### config.mk
export PLATFORM = asap7
export DESIGN_NAME = video_timing_multi
export DESIGN_NICKNAME = d
export VERILOG_FILES = /design/src/rtl/video_modes_pkg.sv /design/src/rtl/video_timing_multi_sig_delay.sv /design/src/rtl/video_timing_multi.sv
export SDC_FILE = /design/constraint.sdc
export NUM_CORES = 1
export LEC_CHECK = 0
export BUFFER_PORTS_ARGS = -buffer_cell BUFx2_ASAP7_75t_R
export CORE_UTILIZATION = 45
export CORNER = BC
export DETAILED_ROUTE_END_ITERATION = 12
export PLACE_DENSITY = 0.69
export SLEW_MARGIN = 30
export SYNTH_ARGS = -nofsm -noshare
export SYNTH_HDL_FRONTEND = slang
export SYNTH_SLANG_ARGS = --single-unit
### constraint.sdc
# times in ps, capacitances in fF
create_clock -name clk -period 280 [get_ports clk]
set_input_delay 56 -clock clk [delete_from_list [all_inputs] [get_ports clk]]
set_output_delay 56 -clock clk [all_outputs]
set_load 1 [all_outputs]
### src/rtl/video_modes_pkg.sv
// Shared definitions for the multi-mode video timing generator: mode
// encodings, the per-mode timing table, sync polarity and FSM states.
package video_modes_pkg;

    localparam int TW = 12;

    localparam logic [1:0] MODE_640X480   = 2'd0;
    localparam logic [1:0] MODE_1280X720  = 2'd1;
    localparam logic [1:0] MODE_1920X1080 = 2'd2;

    localparam logic POL_POS = 1'b1;
    localparam logic POL_NEG = 1'b0;

    typedef enum logic [1:0] {
        ST_RUN       = 2'd0,
        ST_PEND      = 2'd1,
        ST_MUTE      = 2'd2,
        ST_MUTE_PEND = 2'd3
    } vt_state_e;

    // Totals and porch/sync widths; active width is what remains.
    typedef struct packed {
        logic [TW-1:0] h_total;
        logic [TW-1:0] h_fp;
        logic [TW-1:0] h_sync;
        logic [TW-1:0] h_bp;
        logic [TW-1:0] v_total;
        logic [TW-1:0] v_fp;
        logic [TW-1:0] v_sync;
        logic [TW-1:0] v_bp;
        logic          pos_pol;
    } timing_t;

    typedef timing_t [2:0] timing_tbl_t;

    function automatic timing_t mk_timing(input int ht, input int hfp, input int hs, input int hbp,
                                          input int vt, input int vfp, input int vs, input int vbp,
                                          input logic pol);
        timing_t t;
        t.h_total = TW'(ht);
        t.h_fp    = TW'(hfp);
        t.h_sync  = TW'(hs);
        t.h_bp    = TW'(hbp);
        t.v_total = TW'(vt);
        t.v_fp    = TW'(vfp);
        t.v_sync  = TW'(vs);
        t.v_bp    = TW'(vbp);
        t.pos_pol = pol;
        return t;
    endfunction

    // Index 0 is the least significant element of the packed table.
    localparam timing_tbl_t VM_TABLE = {
        mk_timing(2200, 88, 44, 148, 1125, 4, 5, 36, POL_POS),
        mk_timing(1650, 110, 40, 220, 750, 5, 5, 20, POL_POS),
        mk_timing(800, 16, 96, 48, 525, 10, 2, 33, POL_NEG)
    };

    // Mode 3 has no timing of its own and runs as 720p.
    function automatic logic [1:0] coerce_mode(input logic [1:0] m);
        return (m == 2'd3) ? MODE_1280X720 : m;
    endfunction

    function automatic timing_t timing_of(input timing_tbl_t tbl, input logic [1:0] m);
        case (m)
            MODE_640X480:   return tbl[0];
            MODE_1920X1080: return tbl[2];
            default:        return tbl[1];
        endcase
    endfunction

endpackage

### src/rtl/video_timing_multi_sig_delay.sv
// Fixed-depth shift register with an async reset to a chosen value;
// depth 0 is a straight wire.
module sig_delay #(
    parameter int             W       = 1,
    parameter int             DEPTH   = 1,
    parameter logic [W-1:0]   RST_VAL = '0
) (
    input  logic         clk,
    input  logic         reset,
    input  logic [W-1:0] din,
    output logic [W-1:0] dout
);

    generate
        if (DEPTH == 0) begin : g_bypass
            logic unused_clk_rst;
            assign unused_clk_rst = clk ^ reset;
            assign dout = din;
        end else begin : g_pipe
            logic [DEPTH-1:0][W-1:0] stg;
            // Shift one stage per clock; reset parks every stage at RST_VAL.
            always_ff @(posedge clk or posedge reset) begin
                if (reset) begin
                    stg <= {DEPTH{RST_VAL}};
                end else begin
                    stg[0] <= din;
                    for (int i = 1; i < DEPTH; i++) stg[i] <= stg[i-1];
                end
            end
            assign dout = stg[DEPTH-1];
        end
    endgenerate

endmodule

### src/rtl/video_timing_multi.sv
// Multi-mode raster timing generator. Mode changes are deferred to the
// frame end and the first frame of a new mode is blanked (de held low).
module video_timing_multi
    import video_modes_pkg::*;
#(
    parameter int          CW           = 12,
    parameter int          PIPE_DLY     = 2,
    parameter logic [1:0]  DEFAULT_MODE = 2'd1,
    parameter timing_tbl_t MODE_TBL     = VM_TABLE
) (
    input  logic          clk,
    input  logic          reset,
    input  logic [1:0]    mode_sel,
    input  logic          mode_req,
    output logic          mode_ack,
    output logic [1:0]    cur_mode,
    output logic [CW-1:0] hcount,
    output logic [CW-1:0] vcount,
    output logic          hsync,
    output logic          vsync,
    output logic          de,
    output logic          frame_start,
    output logic          line_start,
    output logic          hsync_d,
    output logic          vsync_d,
    output logic          de_d,
    output logic          frame_start_d
);

    localparam logic [1:0] RST_MODE = coerce_mode(DEFAULT_MODE);
    localparam timing_t    RST_T    = timing_of(MODE_TBL, RST_MODE);
    localparam logic       RST_SYNC = ~RST_T.pos_pol;
    localparam logic [CW-1:0] ONE   = CW'(1);

    vt_state_e     state, state_nxt;
    logic [1:0]    pend_mode, pend_nxt;
    logic          load, muted;
    timing_t       tm;
    logic [CW-1:0] h_total, h_active, hs_start, hs_end;
    logic [CW-1:0] v_total, v_active, vs_start, vs_end;
    logic          line_end, frame_end, h_in_sync, v_in_sync;

    assign tm       = timing_of(MODE_TBL, cur_mode);
    assign h_total  = CW'(tm.h_total);
    assign h_active = CW'(tm.h_total - tm.h_fp - tm.h_sync - tm.h_bp);
    assign hs_start = h_active + CW'(tm.h_fp);
    assign hs_end   = hs_start + CW'(tm.h_sync);
    assign v_total  = CW'(tm.v_total);
    assign v_active = CW'(tm.v_total - tm.v_fp - tm.v_sync - tm.v_bp);
    assign vs_start = v_active + CW'(tm.v_fp);
    assign vs_end   = vs_start + CW'(tm.v_sync);

    assign line_end  = (hcount == h_total - ONE);
    assign frame_end = line_end && (vcount == v_total - ONE);

    // Raster counters; the frame-end wrap doubles as the reset to 0 on a mode load.
    always_ff @(posedge clk or posedge reset) begin
        if (reset) begin
            hcount <= '0;
            vcount <= '0;
        end else if (line_end) begin
            hcount <= '0;
            vcount <= (vcount == v_total - ONE) ? '0 : vcount + ONE;
        end else begin
            hcount <= hcount + ONE;
        end
    end

    // FSM state register.
    always_ff @(posedge clk or posedge reset) begin
        if (reset) state <= ST_MUTE;
        else       state <= state_nxt;
    end

    // Next state: requests latch immediately (latest wins), loads only at frame end.
    always_comb begin
        state_nxt = state;
        pend_nxt  = pend_mode;
        load      = 1'b0;
        if (mode_req) pend_nxt = coerce_mode(mode_sel);
        if (frame_end) begin
            case (state)
                ST_RUN:  state_nxt = mode_req ? ST_PEND : ST_RUN;
                ST_MUTE: state_nxt = mode_req ? ST_MUTE_PEND : ST_RUN;
                default: begin
                    load      = 1'b1;
                    state_nxt = mode_req ? ST_MUTE_PEND : ST_MUTE;
                end
            endcase
        end else if (mode_req) begin
            case (state)
                ST_RUN:  state_nxt = ST_PEND;
                ST_MUTE: state_nxt = ST_MUTE_PEND;
                default: state_nxt = state;
            endcase
        end
    end

    // FSM outputs.
    always_comb begin
        muted = (state == ST_MUTE) || (state == ST_MUTE_PEND);
    end

    // Pending/current mode and the acknowledge pulse on the first cycle of a new mode.
    always_ff @(posedge clk or posedge reset) begin
        if (reset) begin
            pend_mode <= '0;
            cur_mode  <= RST_MODE;
            mode_ack  <= 1'b0;
        end else begin
            pend_mode <= pend_nxt;
            mode_ack  <= load;
            if (load) cur_mode <= pend_mode;
        end
    end

    // Same-cycle decode of syncs, data enable and start markers.
    always_comb begin
        h_in_sync   = (hcount >= hs_start) && (hcount < hs_end);
        v_in_sync   = (vcount >= vs_start) && (vcount < vs_end);
        hsync       = tm.pos_pol ? h_in_sync : ~h_in_sync;
        vsync       = tm.pos_pol ? v_in_sync : ~v_in_sync;
        de          = (hcount < h_active) && (vcount < v_active) && !muted;
        line_start  = !reset && (hcount == '0);
        frame_start = !reset && (hcount == '0) && (vcount == '0);
    end

    sig_delay #(
        .W       (4),
        .DEPTH   (PIPE_DLY),
        .RST_VAL ({RST_SYNC, RST_SYNC, 2'b00})
    ) u_dly (
        .clk   (clk),
        .reset (reset),
        .din   ({hsync, vsync, de, frame_start}),
        .dout  ({hsync_d, vsync_d, de_d, frame_start_d})
    );

endmodule

# Word-level counts from Yosys, hierarchy flattened
# Cells that the tools add are included.
dict set report word_totals {
  regBits 39
  in_bits 5
  wordCells 69
}
dict set report op_classes {
  add_sub_neg 14
  n_lt_le_gt_ge 6
  eq_ne 6
  muxes 15
  bitwise 2
  reduce_logical 18
}
# op count
set ops {}
lappend ops {{case mux 97 bit (2 select lines)} 1}
lappend ops {{subtractor 12 bit} 6}
lappend ops {{adder 12 bit} 4}
lappend ops {{< comparator 12 bit} 4}
lappend ops {{adder 12 x 1 -> 12 bit, second input constant} 2}
lappend ops {{== test 12 bit} 2}
lappend ops {{greater-or-equal comparator 12 bit} 2}
lappend ops {{logical NOT 12 bit} 2}
lappend ops {{two-way mux 12 bit} 2}
lappend ops {{subtractor 12 x 1 -> 12 bit, second input constant} 2}
lappend ops {{== test 2 bit, second input constant} 4}
lappend ops {{two-way mux 2 bit} 4}
lappend ops {{case mux 2 bit (2 select lines)} 2}
lappend ops {{logical AND 1 bit} 7}
lappend ops {{two-way mux 1 bit} 6}
lappend ops {{logical NOT 2 bit} 2}
lappend ops {{nonzero test 3 bit} 1}
lappend ops {{logical NOT 1 bit} 2}
lappend ops {{inverter 1 bit} 2}
lappend ops {{AND reduction 2 bit} 1}
lappend ops {{nonzero test 2 bit} 1}
lappend ops {{OR reduction 2 bit} 1}
lappend ops {{logical OR 1 bit} 1}

# Depth between registers and ports, before layout
# Gate-level depths: netlist (run 1).
dict set report logic_depth {
  word_depth 11
  ltp_mapped 9
  mapped_depth_nobuf 7
}

# Hierarchy
# From an unflattened synthesis (run 1), not the netlist that was laid out.
dict set report unflattened {
  cells_unflattened 333
  area_unflattened_um2 42.428
}
# mod n_inst cells_per_inst area_each_um2 seq_area_each_um2
set by_module_without_submodules {}
lappend by_module_without_submodules {video_timing_multi 1 311 38.404 11.751}
lappend by_module_without_submodules {sig_delay 1 22 4.024 3.033}

# Worst setup path after synthesis (run 1)
# No wires, ideal clock.
dict set report synth_path {
  path_kind {input to output}
  startpoint {input reset}
  endpoint {output frame_start}
  t_arrival_ps 236.6
  required_ps 224.0
  path_slack_ps -12.6
  path_stages 4
  n_path_buf 0
  cell_sequence {INVx1 > AND4x1 > AND4x1 > AND5x1}
}
dict set report synth_via {
  elab_chain_cells 3
}
# element line
set synth_lines {}
lappend synth_lines {{start, declared} video_timing_multi.sv:12} ;# input logic reset,
lappend synth_lines {{logical NOT 1 bit (no line)} -}
lappend synth_lines {{logical AND 1 bit} -}
lappend synth_lines {{via line_start} video_timing_multi.sv:23} ;# output logic line_start,
lappend synth_lines {{logical AND 1 bit} video_timing_multi.sv:125} ;# frame_start = !reset && (hcount == '0) && (vcount == '0);
lappend synth_lines {{end, declared} video_timing_multi.sv:22} ;# output logic frame_start,
# The timed path passes the listed nets, and every way through them passes these cells.

# Worst setup path after layout (run 1)
dict set report layout_path {
  startpoint {register cur_mode[0]}
  endpoint {output hsync}
}
dict set report layout_via {
  elab_chain_cells 11
}
# element line
set layout_lines {}
lappend layout_lines {{start, declared} video_timing_multi.sv:16} ;# output logic [1:0] cur_mode,
lappend layout_lines {{start signal, assigned} video_timing_multi.sv:113} ;# if (load) cur_mode <= pend_mode;
lappend layout_lines {{== test 2 bit / logical NOT 2 bit (equally long branches)} video_modes_pkg.sv:65} ;# case (m)
lappend layout_lines {{case mux 97 bit (2 select lines) (*)} video_modes_pkg.sv:65}
lappend layout_lines {{subtractor 12 bit (3 in a row)} video_timing_multi.sv:45} ;# assign h_active = CW'(tm.h_total - tm.h_fp - tm.h_sync - tm.h_bp);
lappend layout_lines {{adder 12 bit} video_timing_multi.sv:46} ;# assign hs_start = h_active + CW'(tm.h_fp);
lappend layout_lines {{adder 12 bit} video_timing_multi.sv:47} ;# assign hs_end = hs_start + CW'(tm.h_sync);
lappend layout_lines {{< comparator 12 bit} video_timing_multi.sv:119} ;# h_in_sync = (hcount >= hs_start) && (hcount < hs_end);
lappend layout_lines {{logical AND 1 bit} video_timing_multi.sv:119}
lappend layout_lines {{inverter 1 bit} video_timing_multi.sv:121} ;# hsync = tm.pos_pol ? h_in_sync : ~h_in_sync;
lappend layout_lines {{two-way mux 1 bit (*)} video_timing_multi.sv:121}
lappend layout_lines {{end, declared} video_timing_multi.sv:19} ;# output logic hsync,
# Mark *: on every way between the ends. The rest lies on a longest branch, timed or not.

==> results of run 1 <==
-- state kept, by name, summed over array words and instances (netlist names) --
register,cells
cur_mode,2
hcount,12
mode_ack,1
pend_mode,2
state,2
u_dly.dout,4
u_dly.g_pipe.stg,4
vcount,12
-- worst paths after layout --
path	from	slack, ps	cells past startpoint	end
worst max-delay path	cur_mode[0]	-38	8	hsync
worst min-delay path	mode_sel[0]	16	2	pend_mode[1]
worst max register to register	cur_mode[1]	10	9	vcount[11]
worst min register to register	u_dly.g_pipe.stg[3]	32	1	u_dly.dout[3]
max in group asynchronous	reset	188	3	state[1]
min in group asynchronous	reset	39	3	u_dly.g_pipe.stg[0]
-- area by class of cell --
cell class                      instances  area [um2]  share of cell area, %
Clock buffer                            5       0.365                  0.722
Clock inverter                          3       0.277                  0.549
Tie cell                               39        1.71                   3.38
Sequential cell                        39        14.8                   29.3
Inverter                               41        2.06                   4.07
Timing Repair Buffer                   80        6.50                   12.9
Tap cell                               70        2.04                   4.04
Multi-Input combinational cell        217        22.7                   45.1
-- stage by stage --
| step | power [mW] | setup TNS (ps) |
|---|---|---|
| finish | 0.264 | -117 |
| CTS | 0.264 | -130 |
| global route | 0.272 | -153 |
| floorplan | 0.148 | 0 |
| detailed placement | 0.151 | 0 |
| global placement | 0.151 | 0 |
-- cells in the mapped netlist, types with 2 or more instances --
library cell   n
INVx2          4
AND4x1        11
OAI21x1        7
AOI211x1       3
AOI21x1        7
OR3x4          2
DFFASRHQNx1   39
OR3x2          2
BUFx3          7
AO221x1        3
OR4x1          8
NOR2x1         6
XNOR2x1        3
XNOR2x2        5
AND5x1         5
AO21x1        24
AND3x1        28
AND2x2        11
NAND2x1       22
AOI22x1        3
BUFx4f         3
INVx1         35
XOR2x2         3
AO22x1         6
OA211x2        5
OR3x1         13
OR2x2          7
BUFx2         17
OA21x2        18
AO32x1         4
-- power by group --
group	internal, mW	leakage [nW]	total [mW]	switching [mW]
Combinational	0.00222	28.6	0.0132	0.0110
Sequential	0.133	4.22	0.134	0.000877
Clock	0.0327	0.429	0.117	0.0845
-- per-layer routing --
layer / vias up / wire length, um
M6: 0 / 0
M1: 1285 / -
M2: 1899 / 365
M4: 26 / 94
M7: - / 0
M5: 0 / 21
M3: 231 / 450
-- kinds of logic (layout without fill, tap and decap cells) --
kind of cell | after synthesis | count (layout)
other | 1 | 39
AO/OA/AOI/OAI | 84 | 84
AND/OR/NAND/NOR | 121 | 121
flip-flops | 39 | 39
XOR/XNOR | 11 | 11
buffers and inverters | 69 | 129
adder cells (fa/ha/maj) | 1 | 1
-- timing repair --
item | CTS | global route
gates resized for setup | 9 | 0
setup buffers | 6 | 0
setup endpoints to repair | 4 | 5
hold buffers | 0 | 0
pin swaps | 7 | 4
==> summary.txt, run 1 <==
Run status
  – Status: finished, violations left
  – Failing checks: setup timing

Place
  – Cell area after placement: 49.3 um2
  – DP Cell Count: about 480
  – GP Congestion: 0.566
  – PortBufs: 40
  – Detail Placement HPWL: around 700 um
  – Place WS: 7.09 ps

Clock tree
  – Num CTS Buffers: 5
  – CTS tree: done
  – Clk sinks: 39
  – CTS root buf: BUFx2
  – Max clock buf depth: 2
  – Clk slew on worst S/H paths: about 33 ps
  – H-tree levels: 2
  – Clock latency on the worst-skew pair: 43 ps

STA
  – RSZ-0062 raised after global routing: true
  – Share of the clock period used by the worst path: 113%
  – Endpoints failing hold: 0
  – Clock Skews: 5.91 ps
  – Fin worst setup slack: -37.7 ps
  – Slew HR: 69.7%
  – Worst-margin pin slew: 97.0 ps
  – Fmax: around 3.1 GHz
  – Final Setup Violations: 4
  – Minimum clock period: around 320 ps
  – Pins Over Slew Limit: 0
  – Hold Slack: 16.2 ps

Yosys
  – Synthesized cell area: 41.9 um2
  – Top cell type's share of synthesized area: 35.2%
  – FF+latch count, synth: 39
  – Mapped Avg Cell Area: 0.129 um2
  – Post-synthesis simple-gate area fraction: around 27%
  – Yosys warning count: 1
  – Xor/xnor cell area share of the yosys netlist: approximately 4.3%
  – Post-synth cell types: 45
  – Combinational family with the most area after synthesis: simple AND/OR/NAND/NOR gates
  – Post-synthesis compound-gate area fraction: 22.5%
  – Top cells by area, synth: DFFASRHQNx1 35%, AND3x1 5.8%, AO21x1 5.0%
  – Async SR Flop Fraction: 100%
  – Largest area contributor in the netlist: DFFASRHQNx1
  – Predominant post-synthesis flop cell: DFFASRHQNx1
  – Syn Inst Count: 326
  – Register area share after synthesis: around a third
  – Adder-cell area share of the yosys netlist: less than 1%

GRT
  – GR Util M3: roughly 17%
  – Vias in the first global route: 3152
  – GR Util M2: around a fifth
  – Pin count of the biggest net entering global routing: 40
  – GRT Max-Usage Layer: M2
  – GR Util M4: about 2.4%
  – Total track usage: between 8 and 9%
  – Grt total ovfl: 0
  – Global-route wire length before repair: 1.53 mm

Routing
  – Drc violations: 0
  – Drt pass-1 iters: 4
  – Wire per inst: 1.89 um
  – Vias per std cell: 6.97
  – Post-Route WL: 932 um
  – Vias: 3441
  – 1st-iter DRT viols: 99
  – Antenna viol nets, final: 0

Setup path
  – Worst Path Arrival: 262 ps
  – Crit-path cells: INVx3 > OA211x2 > OR3x1 > OR3x1 > AO221x1 > AOI211x1 > XNOR2x2 > BUFx3
  – Largest stage delay, worst path: just over 60 ps
  – Crit Path Class: flop to output port
  – Req. time, crit path: 224 ps
  – Worst-path maximum fanout: 6
  – CP Buf/Inv Count: 2
  – Critical Path Slowest Stage Cell: DFFASRHQNx1
  – Most used cell along the critical path: OR3x1
  – Critical path startpoint category: flop
  – Top Family by Delay on Critical Path: compound AO/OA/AOI/OAI gates
  – CP Capture Type: output port

Cells and area
  – Fillers: around 540
  – Most common cell after layout, fill and taps aside: BUFx3
  – Fin cells: 494
  – Synthesis-to-finish area growth: 20.3%
  – Post-layout util: between 50% and 60%
  – Commonest cells after routing, fill and taps aside: 43 x BUFx3, 41 x BUFx2, 39 x DFFASRHQNx1, 39 x TIEHIx1, 33 x INVx1
  – # diodes: 0
  – Share of post-route cells with drive strength above 1: 37.0%
  – Design area: roughly 50 um2
  – Layout net count: 428

Floorplan
  – Starting Density: 46.2%
  – Die area: 136 um2
  – CORE AREA: 90.8 um2
  – Chip width: 11.7 um
  – # rows: 35
  – Die H: 11.7 um
  – Ports: 41

Min path
  – HP Class: input port to flop

Flow run
  – Max_cap viols: 0

Power
  – VDD IR-drop max: 2.44 mV
  – PD cells: 5230 nW/um2
  – Leakage: 33.3 nW
No activity file was read; power rests on OpenSTA's default activity.
==> inputs of run 2 (changes only) <==
- PLACE_DENSITY: 0.69 -> 0.66
- clock period: 280 -> 300 ps (I/O delays scaled with it)
==> summary.txt, run 2 (synthesized netlist as in run 1, its figures left out) <==
GRT
  – Grt total ovfl: 0 (unchanged)
  – Pin count of the biggest net entering global routing: 40 (unchanged)
  – Total track usage: 8.47% (-0.11 points)
  – Vias in the first global route: 3015 (-4.3%)
  – Global-route wire length before repair: 1.50 mm (-1.5%)

Routing
  – Drt pass-1 iters: 4 (unchanged)
  – M2 wire length: 363 um (-0.55%)
  – 1st-iter DRT viols: 114 (+15%)
  – Post-Route WL: 933 um (+0.11%)
  – Vias: 3388 (-1.5%)
  – WL M3: 453 um (+0.67%)
  – DR WL M4: 98 um (+4.3%)
  – Wire per inst: 1.86 um (-1.3%)
  – Vias per std cell: 6.76 (-2.9%)
  – Drc violations: 0 (unchanged)
  – Antenna viol nets, final: 0 (unchanged)

Flow run
  – Max_cap viols: 0 (unchanged)

Setup path
  – Req. time, crit path: 240 ps (+16 ps)
  – Largest stage delay, worst path: 59 ps (about the same)
  – Most used cell along the critical path: OA211x2
  – Worst Path Arrival: 258 ps (-3 ps)
  – Critical path startpoint category: flop
  – Crit-path cells: BUFx6f > OA211x2 > OA22x2 > OA33x2 > OA211x2 > XNOR2x2 > BUFx3
  – CP Buf/Inv Count: 2 (unchanged)
  – Crit Path Class: flop to output port
  – CP Capture Type: output port
  – Critical Path Slowest Stage Cell: DFFASRHQNx1
  – Worst-path maximum fanout: 12 (+6)
  – Top Family by Delay on Critical Path: compound AO/OA/AOI/OAI gates

STA
  – Clock Skews: 4.73 ps (-1.18 ps)
  – Endpoints failing hold: 0 (unchanged)
  – Hold Slack: 22.5 ps (+6.27 ps)
  – Fin worst setup slack: -18.3 ps (+19.4 ps)
  – Worst-margin pin slew: 99.4 ps (+2.39 ps)
  – RSZ-0062 raised after global routing: true
  – Slew HR: 68.9% (-0.75 points)
  – Pins Over Slew Limit: 0 (unchanged)
  – Fmax: 3.14 GHz
  – Share of the clock period used by the worst path: 106%
  – Minimum clock period: 318 ps
  – Final Setup Violations: 3 (-1)

Power
  – VDD IR-drop max: 1.68 mV (-31%)
  – PD cells: 5030 nW/um2 (-3.8%)
  – Leakage: 35.2 nW (+5.7%)

Clock tree
  – Max clock buf depth: 2 (unchanged)
  – Clk sinks: 39 (unchanged)
  – Clock latency on the worst-skew pair: 41 ps (-2 ps)
  – CTS root buf: BUFx2
  – Num CTS Buffers: 5 (unchanged)
  – Clk slew on worst S/H paths: 29 ps (-3 ps)
  – CTS tree: done
  – H-tree levels: 2 (unchanged)

Cells and area
  – Biggest regs: hcount (12), vcount (12)
  – Most common cell after layout, fill and taps aside: BUFx2
  – Layout net count: 435 (+1.6%)
  – Synthesis-to-finish area growth: 23.3%
  – Commonest cells after routing, fill and taps aside: 43 x BUFx2, 41 x BUFx3, 39 x DFFASRHQNx1, 39 x TIEHIx1, 33 x INVx1
  – Share of post-route cells with drive strength above 1: 38.3% (+1.3 points)
  – # diodes: 0 (unchanged)

Floorplan
  – Chip width: 11.7 um (unchanged)
  – CORE AREA: 90.8 um2 (unchanged)
  – Starting Density: 46.2% (unchanged)
  – # rows: 35 (unchanged)
  – Die area: 136 um2 (unchanged)
  – Die H: 11.7 um (unchanged)
  – Ports: 41 (unchanged)

Place
  – Detail Placement HPWL: 705 um (-1.6%)
  – Place WS: 9.30 ps (+2.21 ps)
  – GP Congestion: 0.585 (+3.4%)
  – PortBufs: 40 (unchanged)

Min path
  – HP Class: input port to flop

Run status
  – Failing checks: setup timing
  – Status: finished, violations left
run 2: cell types whose count changed in the layout (fill, tap and decap cells not counted), sizes merged:
cell  delta
INV      -1
BUF      +8
run 2: area by class of cell:
type,instances,area [um2]
clock inverters,2,0.175
fillers,508,39.1
repair buffers,87,7.49
inverters,41,2.06
flip-flops and latches,39,14.8
multi-input cells,217,22.9
well taps,70,2.04
tie cells,39,1.71
clock buffers,6,0.598
run 2: where the power goes:
| part | switching, mW | leakage (nW) | internal, mW |
|---|---|---|---|
| logic | 0.0102 | 30.3 | 0.00207 |
| clock network | 0.0734 | 0.576 | 0.0499 |
| registers | 0.000807 | 4.22 | 0.124 |
| total | 0.0844 | 35.1 | 0.176 |
run 2: per-stage QoR:
step	instances	setup TNS [ps]	cell area, um2	total power, mW	utilization [%]
2_1_floorplan	364	0	43.6	0.138	-
3_3_place_gp	473	0	48.6	0.141	53.5
3_5_place_dp	473	0	48.6	0.141	53.5
4_1_cts	497	-50.6	51.2	0.262	56.4
5_1_grt	501	-64.1	51.7	0.268	56.9
6_report	501	-42.0	51.7	0.260	56.9
run 2: what timing repair did:
item,4_1_cts,5_1_grt
hold buffers,0,0
resized for setup,12,6
setup endpoints to repair,4,4
gates cloned,1,0
pin swaps,9,7
setup buffers,15,4
run 2: metal layers:
metal	track usage [%]	part of all wire [%]	vias up
M1	-	-	1299
M2	20.6	39	1855
M3	17.0	49	210
M4	2.25	11	24
M5	1.35	1.9	0
M6	0	0	0
M7	0	0	-
run 2: worst paths after layout:
path,start,endpoint,slack (ps),cells past startpoint
hold reg to reg,u_dly.g_pipe.stg[0],u_dly.dout[0],27,1
min in group asynchronous,reset,u_dly.dout[0],44,3
hold / removal,mode_sel[0],pend_mode[1],23,2
setup reg to reg,cur_mode[0],vcount[4],30,9
setup / recovery,cur_mode[0],vsync,-18,7
max in group asynchronous,reset,state[1],199,3
==> inputs of run 3 (changes only) <==
- clock period: 300 -> 330 ps (I/O delays scaled with it)
==> summary.txt, run 3 (synthesized netlist as in run 1, its figures left out) <==
Flow run
  – Max_cap viols: 0 (unchanged)

Cells and area
  – Fillers: 506 (-0.39%)
  – Synthesis-to-finish area growth: 20.1%
  – Layout net count: 423 (-2.8%)
  – Fin cells: 489 (-2.4%)
  – Biggest regs: hcount (12), vcount (12)
  – Design area: 50.4 um2 (-2.6%)
  – Share of post-route cells with drive strength above 1: 36.3% (-2.0 points)
  – Commonest cells after routing, fill and taps aside: 42 x BUFx2, 39 x DFFASRHQNx1, 39 x TIEHIx1
  – # diodes: 0 (unchanged)
  – Most common cell after layout, fill and taps aside: BUFx2

Routing
  – DR WL M4: 83 um (-15%)
  – Drt pass-1 iters: 4 (unchanged)
  – Vias: 3350 (-1.1%)
  – Wire per inst: 1.84 um (-0.95%)
  – M2 wire length: 356 um (-1.9%)
  – Antenna viol nets, final: 0 (unchanged)
  – 1st-iter DRT viols: 118 (+3.5%)
  – Vias per std cell: 6.85 (+1.3%)
  – WL M3: 445 um (-1.8%)
  – Post-Route WL: 902 um (-3.3%)
  – Drc violations: 0 (unchanged)

Clock tree
  – Max clock buf depth: 2 (unchanged)
  – CTS tree: done
  – Clock latency on the worst-skew pair: 42 ps (about the same)
  – Hold buffers post-CTS: 0 (unchanged)
  – CTS root buf: BUFx2
  – Clk slew on worst S/H paths: 33 ps (+4 ps)
  – Num CTS Buffers: 5 (unchanged)
  – Clk sinks: 39 (unchanged)
  – H-tree levels: 2 (unchanged)

GRT
  – GR Util M4: 2.36% (+0.12 points)
  – Global-route wire length before repair: 1.48 mm (-1.5%)
  – Vias in the first global route: 3052 (+1.2%)
  – Pin count of the biggest net entering global routing: 40 (unchanged)
  – Total track usage: 8.30% (-0.17 points)
  – Grt total ovfl: 0 (unchanged)
  – GRT Max-Usage Layer: M2
  – GR Util M2: 20.0% (-0.56 points)
  – GR Util M3: 16.4% (-0.56 points)

Run status
  – Failing checks: setup timing
  – Status: finished, violations left

Place
  – Cell area after placement: 47.5 um2 (-2.2%)
  – PortBufs: 40 (unchanged)
  – Place WS: 31.8 ps (+22.5 ps)
  – DP Cell Count: 461 (-2.5%)
  – GP Congestion: 0.582 (-0.58%)
  – Detail Placement HPWL: 677 um (-4.1%)

Setup path
  – CP Buf/Inv Count: 2 (unchanged)
  – Critical path startpoint category: flop
  – Crit-path cells: INVx3 > OA211x2 > OR3x1 > OR3x1 > AO221x1 > AOI211x1 > XNOR2x2 > BUFx3
  – Worst Path Arrival: 267 ps (+9 ps)
  – Worst-path maximum fanout: 4 (-8)
  – Critical Path Slowest Stage Cell: DFFASRHQNx1
  – CP Capture Type: output port
  – Top Family by Delay on Critical Path: compound AO/OA/AOI/OAI gates
  – Most used cell along the critical path: OR3x1
  – Crit Path Class: flop to output port
  – Largest stage delay, worst path: 62 ps (+3 ps)
  – Req. time, crit path: 264 ps (+24 ps)

Floorplan
  – Die area: 136 um2 (unchanged)
  – Ports: 41 (unchanged)
  – CORE AREA: 90.8 um2 (unchanged)
  – Die H: 11.7 um (unchanged)
  – # rows: 35 (unchanged)
  – Chip width: 11.7 um (unchanged)
  – Starting Density: 46.2% (unchanged)

STA
  – Worst-margin pin slew: 101 ps (+1.65 ps)
  – Slew HR: 68.4% (-0.51 points)
  – Minimum clock period: 333 ps
  – Setup_tns: -4.96 ps (+37.0 ps)
  – Pins Over Slew Limit: 0 (unchanged)
  – Fin worst setup slack: -3.31 ps (+15.0 ps)
  – Endpoints failing hold: 0 (unchanged)
  – Fmax: 3.00 GHz
  – Clock Skews: 4.55 ps (-0.185 ps)
  – RSZ-0062 raised after global routing: true
  – Hold Slack: 26.0 ps (+3.49 ps)
  – Share of the clock period used by the worst path: 101%
  – Final Setup Violations: 2 (-1)

Power
  – PD cells: 4430 nW/um2 (-12%)
  – VDD IR-drop max: 1.55 mV (-7.8%)
  – Leakage: 33.2 nW (-5.6%)

Min path
  – HP Class: input port to flop
run 3: cell types whose count changed in the layout (fill, tap and decap cells not counted), sizes merged:
cell / delta
BUF: -13
INV: +1
run 3: final cells by class:
class | count | area, um2 | area share [%]
Multi-Input combinational cell | 217 | 22.8 | 45.3
Sequential cell | 39 | 14.8 | 29.3
Timing Repair Buffer | 75 | 6.34 | 12.6
Inverter | 41 | 2.04 | 4.05
Tap cell | 70 | 2.04 | 4.05
Tie cell | 39 | 1.71 | 3.39
Clock buffer | 5 | 0.365 | 0.724
Clock inverter | 3 | 0.292 | 0.579
run 3: worst paths after layout:
kind / start / cells past startpoint / slack (ps) / to
setup / recovery: cur_mode[0] / 8 / -3 / hsync
hold / removal: mode_sel[0] / 2 / 26 / pend_mode[1]
setup reg to reg: cur_mode[0] / 9 / 59 / vcount[4]
hold reg to reg: u_dly.g_pipe.stg[0] / 1 / 31 / u_dly.dout[0]
max in group asynchronous: reset / 3 / 220 / cur_mode[0]
min in group asynchronous: reset / 3 / 51 / u_dly.dout[3]
run 3: power breakdown:
part           switching, mW  internal (mW)
clock                 0.0704         0.0284
sequential          0.000788          0.113
combinational        0.00912        0.00186
run 3: worst register-to-register path, stage delays in order (launching register included):
cell and delay (ps):
DFFASRHQNx1 62, INVx3 13, BUFx6f 15, BUFx3 16
OR4x1 28, AO221x1 22, OR4x1 31, OR4x1 39
NOR2x1 12, XNOR2x2 22
run 3: stage by stage:
stage / power [mW] / util (%)
global route: 0.232 / 55.5
detailed placement: 0.128 / 52.3
floorplan: 0.125 / -
CTS: 0.226 / 55.1
finish: 0.223 / 55.5
global placement: 0.128 / 52.3
run 3: metal layers:
| layer | share of wire, % | vias up |
|---|---|---|
| M1 | - | 1275 |
| M2 | 39 | 1861 |
| M3 | 49 | 189 |
| M4 | 9.2 | 25 |
| M5 | 2.0 | 0 |
| M6 | 0 | 0 |
| M7 | 0 | - |
run 3: repair_timing:
item	4_1_cts	5_1_grt
resized for setup	11	3
setup endpoints to repair	2	3
pin swaps	5	3
setup buffers	17	3
